<file path="src/rtl/wide_uart_host.sv">
// Wide-UART initiator: sends control + WIDTH payload bytes, then collects status + WIDTH reply bytes.
// Define WIDE_UART_HOST_PARITY_EN for 8E1 framing in both directions (default 8N1).
module wide_uart_host #(
  parameter int unsigned CLOCK_SCALE = 26,
  parameter int unsigned WIDTH       = 5,
  parameter int unsigned TIMEOUT     = 1200000
) (
  input  logic                 masterClock,
  input  logic                 reset,
  input  logic                 rx,
  output logic                 tx,
  input  logic                 start,
  input  logic [7:0]           control,
  input  logic [8*WIDTH-1:0]   outputData,
  output logic                 busy,
  output logic [7:0]           status,
  output logic [8*WIDTH-1:0]   inputData,
  output logic                 responseValid,
  output logic                 timeout,
  output logic                 frameError
);

  localparam int unsigned BIT_CLKS = 4 * CLOCK_SCALE;
`ifdef WIDE_UART_HOST_PARITY_EN
  localparam int unsigned BITS = 11;
`else
  localparam int unsigned BITS = 10;
`endif
  localparam int unsigned FW = 8 * (WIDTH + 1);
  localparam int unsigned CW = $clog2(BIT_CLKS);
  localparam int unsigned BW = $clog2(BITS);
  localparam int unsigned YW = $clog2(WIDTH + 1);
  localparam int unsigned TW = $clog2(TIMEOUT);

  typedef enum logic [1:0] {S_IDLE, S_SEND, S_WAIT, S_RECV} state_t;

  state_t               r_state, w_next;
  logic [CW-1:0]        r_clk_cnt;
  logic [BW-1:0]        r_bit_idx;
  logic [YW-1:0]        r_byte_idx;
  logic [TW-1:0]        r_to_cnt;
  logic [FW-1:0]        r_tx_buf;
  logic [7:0]           r_rx_sh;
  logic [7:0]           r_status_sh, r_status;
  logic [8*WIDTH-1:0]   r_data_sh, r_data;
  logic                 r_rx_s1, r_rx_s2, r_rx_prev;
  logic                 r_resp_valid, r_timeout, r_frame_err;
`ifdef WIDE_UART_HOST_PARITY_EN
  logic                 r_par_err;
`endif

  logic       w_rx, w_fall, w_bit_end, w_half, w_last_bit, w_last_byte, w_to, w_accept, w_stop_ok;
  logic [7:0] w_cur;

  assign w_rx        = r_rx_s2;
  assign w_fall      = r_rx_prev & ~r_rx_s2;
  assign w_bit_end   = (r_clk_cnt == CW'(BIT_CLKS - 1));
  assign w_half      = (r_clk_cnt == CW'(2 * CLOCK_SCALE - 1));
  assign w_last_bit  = (r_bit_idx == BW'(BITS - 1));
  assign w_last_byte = (r_byte_idx == YW'(WIDTH));
  assign w_to        = (r_to_cnt == TW'(TIMEOUT - 1));
  assign w_accept    = start & (r_state == S_IDLE) & ~r_resp_valid;
  assign w_cur       = r_tx_buf[FW-1 -: 8];
`ifdef WIDE_UART_HOST_PARITY_EN
  assign w_stop_ok   = w_rx & ~r_par_err;
`else
  assign w_stop_ok   = w_rx;
`endif

  assign status        = r_status;
  assign inputData     = r_data;
  assign responseValid = r_resp_valid;
  assign timeout       = r_timeout;
  assign frameError    = r_frame_err;

  always_ff @(posedge masterClock or negedge reset) begin
    if (!reset) begin
      r_rx_s1   <= 1'b1;
      r_rx_s2   <= 1'b1;
      r_rx_prev <= 1'b1;
    end else begin
      r_rx_s1   <= rx;
      r_rx_s2   <= r_rx_s1;
      r_rx_prev <= r_rx_s2;
    end
  end

  always_ff @(posedge masterClock or negedge reset) begin
    if (!reset) r_state <= S_IDLE;
    else        r_state <= w_next;
  end

  always_comb begin
    w_next = r_state;
    case (r_state)
      S_IDLE: if (w_accept) w_next = S_SEND;
      S_SEND: if (w_bit_end && w_last_bit && w_last_byte) w_next = S_WAIT;
      S_WAIT: begin
        if (w_to)        w_next = S_IDLE;
        else if (w_fall) w_next = S_RECV;
      end
      S_RECV: begin
        if (r_bit_idx == '0) begin
          if (w_half && w_rx) w_next = S_WAIT;
        end else if (w_bit_end && w_last_bit) begin
          w_next = (w_stop_ok && !w_last_byte) ? S_WAIT : S_IDLE;
        end
      end
      default: w_next = S_IDLE;
    endcase
  end

  always_comb begin
    busy = (r_state != S_IDLE);
    tx   = 1'b1;
    if (r_state == S_SEND) begin
      if (r_bit_idx == '0)            tx = 1'b0;
      else if (r_bit_idx <= BW'(8))   tx = w_cur[3'(r_bit_idx - 1'b1)];
`ifdef WIDE_UART_HOST_PARITY_EN
      else if (r_bit_idx == BW'(9))   tx = ^w_cur;
`endif
    end
  end

  always_ff @(posedge masterClock or negedge reset) begin
    if (!reset) begin
      r_clk_cnt    <= '0;
      r_bit_idx    <= '0;
      r_byte_idx   <= '0;
      r_to_cnt     <= '0;
      r_tx_buf     <= '0;
      r_rx_sh      <= '0;
      r_status_sh  <= '0;
      r_data_sh    <= '0;
      r_status     <= '0;
      r_data       <= '0;
      r_resp_valid <= 1'b0;
      r_timeout    <= 1'b0;
      r_frame_err  <= 1'b0;
`ifdef WIDE_UART_HOST_PARITY_EN
      r_par_err    <= 1'b0;
`endif
    end else begin
      r_resp_valid <= 1'b0;
      r_timeout    <= 1'b0;
      r_frame_err  <= 1'b0;
      case (r_state)
        S_IDLE: begin
          r_clk_cnt  <= '0;
          r_bit_idx  <= '0;
          r_byte_idx <= '0;
          if (w_accept) r_tx_buf <= {control, outputData};
        end
        S_SEND: begin
          r_to_cnt  <= '0;
          r_clk_cnt <= w_bit_end ? '0 : r_clk_cnt + 1'b1;
          if (w_bit_end) begin
            if (w_last_bit) begin
              r_bit_idx  <= '0;
              r_byte_idx <= w_last_byte ? '0 : r_byte_idx + 1'b1;
              r_tx_buf   <= r_tx_buf << 8;
            end else begin
              r_bit_idx <= r_bit_idx + 1'b1;
            end
          end
        end
        S_WAIT: begin
          r_clk_cnt <= '0;
          r_bit_idx <= '0;
          if (!w_to) r_to_cnt  <= r_to_cnt + 1'b1;
          else       r_timeout <= 1'b1;
        end
        S_RECV: begin
          // timeout keeps running through a byte so a glitch-return to WAIT resumes the count
          if (!w_to) r_to_cnt <= r_to_cnt + 1'b1;
          r_clk_cnt <= (w_bit_end || (r_bit_idx == '0 && w_half)) ? '0 : r_clk_cnt + 1'b1;
          if (r_bit_idx == '0) begin
            if (w_half && !w_rx) r_bit_idx <= BW'(1);
          end else if (w_bit_end) begin
            r_bit_idx <= r_bit_idx + 1'b1;
            if (r_bit_idx <= BW'(8)) r_rx_sh <= {w_rx, r_rx_sh[7:1]};
`ifdef WIDE_UART_HOST_PARITY_EN
            if (r_bit_idx == BW'(9)) r_par_err <= w_rx ^ (^r_rx_sh);
`endif
            if (w_last_bit) begin
              r_bit_idx <= '0;
              if (w_stop_ok) begin
                r_to_cnt <= '0;
                if (r_byte_idx == '0) r_status_sh <= r_rx_sh;
                else                  r_data_sh   <= {r_data_sh[8*WIDTH-9:0], r_rx_sh};
                if (w_last_byte) begin
                  r_status     <= r_status_sh;
                  r_data       <= {r_data_sh[8*WIDTH-9:0], r_rx_sh};
                  r_resp_valid <= 1'b1;
                  r_byte_idx   <= '0;
                end else begin
                  r_byte_idx <= r_byte_idx + 1'b1;
                end
              end else begin
                r_frame_err <= 1'b1;
              end
            end
          end
        end
        default: ;
      endcase
    end
  end

endmodule

</file>
<file path="config.mk">
export PLATFORM = asap7
export DESIGN_NAME = wide_uart_host
export DESIGN_NICKNAME = d
export VERILOG_FILES = /design/src/rtl/wide_uart_host.sv
export SDC_FILE = /design/constraint.sdc
export NUM_CORES = 1
export LEC_CHECK = 0
export ABC_AREA = 1
export BUFFER_PORTS_ARGS = -buffer_cell BUFx2_ASAP7_75t_R
export CAP_MARGIN = 5
export CORE_UTILIZATION = 55
export CORNER = TC
export DETAILED_ROUTE_END_ITERATION = 8
export GPL_ROUTABILITY_DRIVEN = 0
export PLACE_DENSITY = 0.78
export SETUP_SLACK_MARGIN = 5.0
export SYNTH_ARGS = -nofsm -noshare
export SYNTH_HDL_FRONTEND = slang
export SYNTH_SLANG_ARGS = --single-unit
</file>
<file path="constraint.sdc">
# times in ps, capacitances in fF
create_clock -name masterClock -period 305 [get_ports masterClock]
set_input_delay 30.5 -clock masterClock [delete_from_list [all_inputs] [get_ports masterClock]]
set_output_delay 30.5 -clock masterClock [all_outputs]
set_load 1 [all_outputs]
</file>
==> flow_summary.ini, run 1 <==
[routing]
drt-vias-per-instance = 6.61
drt.antenna.violating_nets = 0
drt-pass1-iter-count = 4
routed_wire_length_per_instance_um = 1.89
route.vias.total = 11200
postRouteWirelength_um = 3190
drt_iter0_markers = 200
drc = 0

[floorplanning]
die_w_um = 19.1
floorplan.core_area_sq_um = 285
design.die.area_sq_um = 364
initial_core_utilization_pct = 56.3
die_outline_height_um = 19.1
ioPinCount = 105
fp-row-count = 62

[clock_tree]
clk_transition_reported_paths_ps = 21
ctsRootBufferMaster = BUFx4
tritoncts_clock_tree = done
cts_buffers = 17
clock_sinks = 187
cts-htree-levels = 4
insertion_delay_ps = 88
max-clock-path-buffers = 2

[critical_path]
arrival_ps = 388
crit_path_max_fanout = 6
required_ps = 372
worstReg2RegStart = r_bit_idx[0]
timing.critical_path.to_type = flip-flop
r2r_cells = 12
worst-r2r-setup-slack_ps = -16
timing.setup.critical_path_class = reg2reg
worstSetupStartpointType = flip-flop
timing.critical_path.to = inputData[15]
worst_r2r_endpoint = inputData[15]
setup_crit_start = r_bit_idx[0]

[logic_synthesis]
synth.lib_cells_used.distinct = 34
post_synth.cell_area_avg_sq_um = 0.143
synth_comb_area_leader = simple AND/OR/NAND/NOR gates
ys_top_cells_by_area = DFFASRHQNx1 (44%), NOR2x1 (10%), NOR3x1 (9.1%)
synth-main-ff-cell = DFFASRHQNx1
post_synth_xor_area_fraction_pct = 1.30
synthCells = 1118
synth_compound_area_share_pct = 16.4
synthAdderAreaFrac_pct = 0
ys_async_sr_fraction_pct = 100
ys_ff_latch = 187
synth_top_area_share_pct = 44.2
yosys.area_share.simple_pct = 29.0
post-synth-top-area-cell = DFFASRHQNx1
synth_sequential_area_ratio_pct = 44.2
yosys_warnings = 1
synth.cell_area_sq_um = 160

[cells_and_area]
syn2layout_area_growth_pct = 27.6
num_antenna_cells = 0
num-nets-final = 1604
finish.instance_area_sq_um = 205
final_cell_mix = BUFx2 (196), DFFASRHQNx1 (187), TIEHIx1 (187)
final_layout_size_suffix_gt1_share_pct = 28.2
post_layout_nonfiller_instances = 1689
mostFrequentLayoutCell = BUFx2

[outcome]
run_status = finished, violations left
failing_checks = negative setup slack

[flow_run]
max-cap-violations = 0

[global_route]
grt_resource_usage_total_pct = 10.1
grt_overflow_total = 0
grt.busiest_layer = M2
m3_usage_pct = 22.3
grt_start_max_net_pins = 58
first_global_vias = 10200
grt_util_m4_pct = 2.28
grt_pass1_wl_um = 4860
groute.layer.m2.usage_pct = 22.3

[timing]
timing.fmax_mhz = 3120
final_min_period_over_clock_period_pct = 105
layout_setup_ws_ps = -16.0
final-max-slew-violation-count = 0
tightest_slew_ps = 140
setup_total_negative_slack_ps = -336
final_hold_viol_count = 0
clock_skew_ps = 7.15
timing.slew.headroom_pct = 56.2
grt_setup_unrepaired = yes
setup_failing_eps_final = 67
post-route-min-period_ps = 321

[power]
power_density_mw_per_mm2 = 12100
power.net_switching_uw = 1080
netSwitchingFraction_pct = 43.6
final_total_pwr_uw = 2480
clock_power_share_pct = 23.7
p_leak_uw = 0.165
vdd.ir_drop.worst_mv = 8.39
cell_internal_pwr_uw = 1400
power.combinational.fraction_pct = 46.8
p_seq_share_pct = 29.5

[placement]
hpwlAfterDp_um = 1990
placement.io_buffers = 104
placed_cell_area_sq_um = 179
place.detailed.instances = 1519
place_ws_ps = -9.27

[min_path]
timing.hold.worst.class = in2reg
## cell type report
class | instances | area [sq um]
fill | 1301 | 80.2
multi-input combinational | 692 | 77.6
sequential | 187 | 70.9
timing repair buffer | 298 | 30.4
tie | 187 | 8.18
inverter | 169 | 7.65
clock buffer | 19 | 3.75
tap | 124 | 3.62
clock inverter | 13 | 2.54
## how the worst min path moves through the flow
| stage | start | end | cells past startpoint |
|---|---|---|---|
| CTS | reset | r_data_sh[19] | 4 |
| detailed placement | rx | r_rx_s1 | 1 |
| global route | outputData[0] | r_tx_buf[0] | 5 |
| finish | outputData[3] | r_tx_buf[3] | 5 |
| global placement | rx | r_rx_s1 | 1 |
| floorplan | reset | r_rx_prev | 0 |
## registers in the layout (all words and copies together) (netlist names)
name / cells
r_tx_buf: 48
inputData: 40
r_data_sh: 32
r_to_cnt: 21
r_rx_sh: 8
r_status_sh: 8
status: 8
r_clk_cnt: 7
r_bit_idx: 4
r_byte_idx: 3
r_state: 2
frameError: 1
r_rx_prev: 1
r_rx_s1: 1
r_rx_s2: 1
responseValid: 1
timeout: 1
## critical path: stages (launching register included)
cell and delay (ps):
DFFASRHQNx1 67, BUFx3 26, NOR2x1 11, NAND2x1 16, INVx2 15, NAND2x2 10, OR3x2 47, INVx5 22
BUFx6f 22, BUFx12f 16, BUFx12f 17, AOI21x1 14, NOR2x2 12
## stage by stage
stage               util [%]  hold slack [ps]
floorplan                  -             3.83
global placement        63.0             36.0
detailed placement      63.0             36.0
CTS                     68.2            0.155
global route            71.8             5.01
finish                  71.8             9.48
## routing by layer
| layer | part of all wire (%) | routed length [um] |
|---|---|---|
| M2 | 34 | 1080 |
| M3 | 55 | 1750 |
| M4 | 8.1 | 257 |
| M5 | 3.0 | 95 |
| M6 | 0 | 0 |
| M7 | 0 | 0 |
## synth_stat cells, types with 4 or more instances
cell and number:
DFFASRHQNx1 187, NOR2x1 185, INVx1 164, AO21x1 111, AOI21x1 102, NOR3x1 91
NAND2x1 44, BUFx2 35, AND3x1 32, AND2x2 24, NOR2x2 23, BUFx3 18
OAI21x1 17, XOR2x2 11, NAND3x1 10, BUFx6f 9, OR3x1 9, OAI22x1 7
OA21x2 6, BUFx12f 5, INVx2 4
## cell families after synthesis
| family | Yosys count |
|---|---|
| DFF | 187 |
| buffers and inverters | 238 |
| AOI/OAI and AO/OA | 250 |
| and+or+nand+nor | 429 |
| xor gates and xnor gates | 13 |
| other | 1 |
## power by group through the flow
stage | Combinational, uW | Sequential [uW] | Clock [uW]
floorplan | 918 | 735 | 0
global placement | 1030 | 750 | 0
detailed placement | 1040 | 751 | 0
CTS | 1080 | 731 | 593
global route | 1210 | 739 | 613
finish | 1160 | 733 | 589
## repair_timing
| item | in CTS | in global routing |
|---|---|---|
| endpoints found under the hold margin | 106 | 9 |
| gates cloned | 1 | 16 |
| setup buffers | 8 | 22 |
| pin swaps | 2 | 15 |
| endpoints found under the setup margin | 110 | 151 |
| hold buffers | 93 | 2 |
(Power assumes the default switching activity.)
==> run 2: changes to the inputs <==
PLACE_DENSITY = 0.82   (was 0.78)
==> run 2 against run 1 <==
The run still ends with negative setup slack unresolved. Critical path depth decreased by 5. Utilization is 0.99 points lower. Sequential power is 1% higher. Sequential share of layout area grew 0.48 points. Clock-buffer cell count unchanged. Die area stayed put. Critical path type is now reg2out.
==> flow_summary.ini, run 2 (same netlist as run 1, synthesis figures left out) <==
[routing]
drt-pass1-iter-count = 4
drt-vias-per-instance = 6.53
postRouteWirelength_um = 3140
route.vias.total = 11000
routed_wire_length_per_instance_um = 1.86
drc = 0
drt.antenna.violating_nets = 0
drt_iter0_markers = 181

[outcome]
run_status = finished, violations left
failing_checks = negative setup slack

[timing]
layout_setup_ws_ps = -14.0
post-route-min-period_ps = 319
final_min_period_over_clock_period_pct = 105
timing.fmax_mhz = 3130
clock_skew_ps = 6.30
final-max-slew-violation-count = 0
setup_total_negative_slack_ps = -31.3
final_hold_viol_count = 0
timing.slew.headroom_pct = 26.9
grt_setup_unrepaired = yes
tightest_slew_ps = 234
setup_failing_eps_final = 10

[floorplanning]
design.die.area_sq_um = 364
ioPinCount = 105
die_w_um = 19.1
initial_core_utilization_pct = 56.3
fp-row-count = 62
die_outline_height_um = 19.1
floorplan.core_area_sq_um = 285

[clock_tree]
cts-htree-levels = 4
max-clock-path-buffers = 2
ctsRootBufferMaster = BUFx4
clk_transition_reported_paths_ps = 20
cts_buffers = 17
clock_sinks = 187
tritoncts_clock_tree = done
insertion_delay_ps = 87

[critical_path]
timing.critical_path.to_type = output port
r2r_cells = 11
worst-r2r-setup-slack_ps = -4
arrival_ps = 289
worst_r2r_endpoint = inputData[33]
required_ps = 275
crit_path_max_fanout = 7
worstReg2RegStart = r_bit_idx[0]
timing.setup.critical_path_class = reg2out
worstSetupStartpointType = flip-flop

[cells_and_area]
max_flop_register = r_tx_buf
num_antenna_cells = 0
largest_register_ff_count = 48
final_layout_size_suffix_gt1_share_pct = 27.7
num-nets-final = 1599
post_layout_nonfiller_instances = 1684
syn2layout_area_growth_pct = 25.9
final_cell_mix = BUFx2 (198), DFFASRHQNx1 (187), TIEHIx1 (187)
final.fill_count = 1245
mostFrequentLayoutCell = BUFx2
finish.instance_area_sq_um = 202

[global_route]
grt_resource_usage_total_pct = 10.1
grt_overflow_total = 0
first_global_vias = 10200
grt_pass1_wl_um = 4810
grt_start_max_net_pins = 50

[placement]
placement.io_buffers = 104
place.detailed.instances = 1523
placed_cell_area_sq_um = 179
place_ws_ps = -9.88
hpwlAfterDp_um = 2030

[power]
power_density_mw_per_mm2 = 12300
vdd.ir_drop.worst_mv = 7.69
p_leak_uw = 0.157

[min_path]
min_from = rx
timing.hold.worst.class = in2reg
hold_end = r_rx_s1
hold-path-cell-count = 5

[flow_run]
max-cap-violations = 0
==> run 2: cell count changes in the layout (fill, tap and decap cells not counted), moves of 3 or more <==
cell,delta
INVx2,-3
BUFx16f,-3
NOR2x2,+7
BUFx6f,+6
NOR3x2,-9
BUFx12f,-6
NOR3x1,+9
BUFx3,-3
NOR2x1,-7
==> run 2: how the worst max path moves through the flow <==
stage,startpoint,endpoint,cells after the start
floorplan,r_clk_cnt[0],inputData[16],11
global placement,r_clk_cnt[0],inputData[3],9
detailed placement,r_clk_cnt[0],status[7],9
CTS,r_bit_idx[0],tx,7
global route,r_bit_idx[1],tx,8
finish,r_bit_idx[0],tx,7
==> run 2: metal layers <==
metal  track usage [%]  routed length [um]  vias to the layer above
M7                   0                   0                        -
M4                2.59                 274                       86
M1                   -                   -                     4206
M2                22.1                1040                     6121
M3                22.1                1750                      576
M6                   0                   2                        0
M5                2.10                  68                        2
==> run 2: area by class of cell <==
class / instances / area [sq um] / area share [%]
Clock inverter: 13 / 3.16 / 1.57
Sequential cell: 187 / 70.9 / 35.1
Timing Repair inverter: 1 / 0.102 / 0.0506
Timing Repair Buffer: 292 / 27.7 / 13.7
Clock buffer: 19 / 3.75 / 1.86
Tap cell: 124 / 3.62 / 1.79
Inverter: 169 / 7.64 / 3.79
Multi-Input combinational cell: 692 / 76.8 / 38.0
Tie cell: 187 / 8.18 / 4.05
==> run 2: worst max-delay path: stages, from the launching register on <==
cell,delay (ps)
DFFASRHQNx1,64
BUFx3,33
NAND3x2,25
NOR2x2,13
INVx1,19
OAI21x1,15
OAI21x1,14
BUFx3,19
==> run 2: what timing repair did <==
action                                 4_1_cts  5_1_grt
hold buffers                                95        1
cloned                                       2       11
setup buffers                                7       14
setup endpoints to repair                  118      110
resized for setup                           12       82
pin swaps                                    0       25
endpoints found under the hold margin       96        1
==> run 2: metrics by stage <==
stage / utilization (%) / total power (uW) / hold WS, ps
after floorplan: - / 1650 / 3.83
after global placement: 63.0 / 1760 / 36.0
after detailed placement: 63.0 / 1770 / 36.2
after CTS: 68.3 / 2390 / 1.20
after global routing: 70.9 / 2550 / 6.23
final: 70.9 / 2480 / 10.9
==> run 2: power by group <==
group	internal (uW)	switching (uW)	leakage (uW)	total, uW
clock	284	306	0.00744	591
combinational	458	687	0.122	1150
sequential	646	94.7	0.0279	740
total	1390	1090	0.157	2480
==> run 3: changes to the inputs <==
CORE_UTILIZATION = 31   (was 55)
PLACE_DENSITY = 0.54   (was 0.82)
SETUP_SLACK_MARGIN = unset   (was 5.0)
==> run 3 against run 2 <==
The flow still finishes with violations (negative setup slack). Final cell count up 3.3%. Via count down 0.47%. Critical path type is now reg2reg. Critical endpoint is now inputData[18]. Clock skew up 12 ps.
==> flow_summary.ini, run 3 (same netlist as run 1, synthesis figures left out) <==
[outcome]
run_status = finished, violations left
failing_checks = negative setup slack

[timing]
clock_skew_ps = 18.4
timing.fmax_mhz = 3060
grt_setup_unrepaired = yes
layout_setup_ws_ps = -22.2
tightest_slew_ps = 226
timing.slew.headroom_pct = 29.5
final-max-slew-violation-count = 0
setup_total_negative_slack_ps = -948
setup_failing_eps_final = 88
final_hold_viol_count = 0
final_min_period_over_clock_period_pct = 107
post-route-min-period_ps = 327

[critical_path]
timing.critical_path.to_type = flip-flop
required_ps = 361
critical-path-top-delay-family = simple AND/OR/NAND/NOR gates
crit_buf_inv = 2
worstSetupStartpointType = flip-flop
timing.setup.critical_path_class = reg2reg
worst_path_largest_cell_delay_ps = 72
crit_path_max_fanout = 36
arrival_ps = 383
timing.critical_path.slowest_stage_cell = DFFASRHQNx1
timing.critical_path.cells = INVx1, OR3x1, BUFx6f, NOR3x1, NOR2x2

[routing]
drt-pass1-iter-count = 3
route.vias.total = 10900
drt.antenna.violating_nets = 0
drt-vias-per-instance = 6.29
postRouteWirelength_um = 3520
drt_iter0_markers = 209
drc = 0
routed_wire_length_per_instance_um = 2.02

[power]
final_total_pwr_uw = 2710
vdd.ir_drop.worst_mv = 7.05
power_density_mw_per_mm2 = 12900
p_leak_uw = 0.174

[floorplanning]
floorplan.core_area_sq_um = 508
fp-row-count = 83
design.die.area_sq_um = 612
die_outline_height_um = 24.7
ioPinCount = 105
die_w_um = 24.7
initial_core_utilization_pct = 31.5

[min_path]
timing.hold.worst.class = in2async

[clock_tree]
cts_buffers = 17
ctsRootBufferMaster = BUFx8
clk_transition_reported_paths_ps = 17
clock_sinks = 187
insertion_delay_ps = 90
tritoncts_clock_tree = done
cts-htree-levels = 4
max-clock-path-buffers = 2

[placement]
hpwlAfterDp_um = 2290
placement.io_buffers = 104

[cells_and_area]
final.fill_count = 2448
largest_register_ff_count = 48
final_cell_mix = BUFx2 (196), DFFASRHQNx1 (187), TIEHIx1 (187)
max_flop_register = r_tx_buf
mostFrequentLayoutCell = BUFx2
num_antenna_cells = 0
num-nets-final = 1612
syn2layout_area_growth_pct = 30.8
final_layout_size_suffix_gt1_share_pct = 29.2

[global_route]
grt_pass1_wl_um = 5170
grt_resource_usage_total_pct = 6.59
grt_start_max_net_pins = 64
grt_overflow_total = 0
first_global_vias = 9834

[flow_run]
max-cap-violations = 0
## run 3: cell type report
cell class                 instances  area (sq um)  area share (%)
clock buffer                      25          6.59            3.14
clock inverter                     7         0.627           0.299
inverter                         169          7.64            3.64
multi-input combinational        694          79.3            37.8
sequential                       187          70.9            33.8
tap                              166          4.84            2.31
tie                              187          8.18            3.90
timing repair buffer             304          31.7            15.1
## run 3: final timing paths
path                                    start            end  slack [ps]  cells past startpoint
worst max-delay path            r_byte_idx[1]  inputData[18]         -22                      5
min in group masterClock        outputData[3]    r_tx_buf[3]          12                      5
worst min-delay path                    reset   r_clk_cnt[4]           2                      4
worst min register to register        r_rx_s1        r_rx_s2          49                      1
worst max register to register  r_byte_idx[1]  inputData[18]         -22                      5
max in group asynchronous               reset      r_rx_prev         201                      4
## run 3: power breakdown
group          leakage (uW)  internal [uW]  switching [uW]  total, uW
clock network        0.0109            462             313        775
logic                 0.135            496             704       1200
registers            0.0279            648            85.0        733
total                 0.174           1610            1100       2710
## run 3: worst reg2reg max path: stages (launching register included)
cell and delay (ps):
DFFASRHQNx1 72, INVx1 20, OR3x1 31, BUFx6f 34
NOR3x1 129, NOR2x2 16
## run 3: repair_timing
action                                  4_1_cts  5_1_grt
hold buffers                                 54       38
resized for setup                            13      120
pin swaps                                     3       29
endpoints found under the hold margin        75       38
endpoints found under the setup margin       72      150
gates cloned                                  1       21
setup buffers                                11       16
## run 3: metal layers
metal	vias to the layer above	wire length (um)	track usage (%)
M7	-	0	0
M5	0	108	1.64
M2	6209	1380	15.1
M4	83	208	1.85
M6	0	0	0
M3	431	1810	13.5
M1	4216	-	-
## run 3: metrics by stage
step | hold slack, ps | cells | utilization, % | setup WS [ps] | area (sq um)
floorplan | 3.83 | 1304 | - | 1.59 | 168
global placement | 36.3 | 1566 | 35.7 | 1.98 | 182
detailed placement | 36.1 | 1566 | 35.7 | -4.59 | 182
CTS | 0.0145 | 1664 | 38.2 | -10.0 | 194
global route | 4.21 | 1739 | 41.3 | -29.0 | 210
finish | 1.85 | 1739 | 41.3 | -22.2 | 210
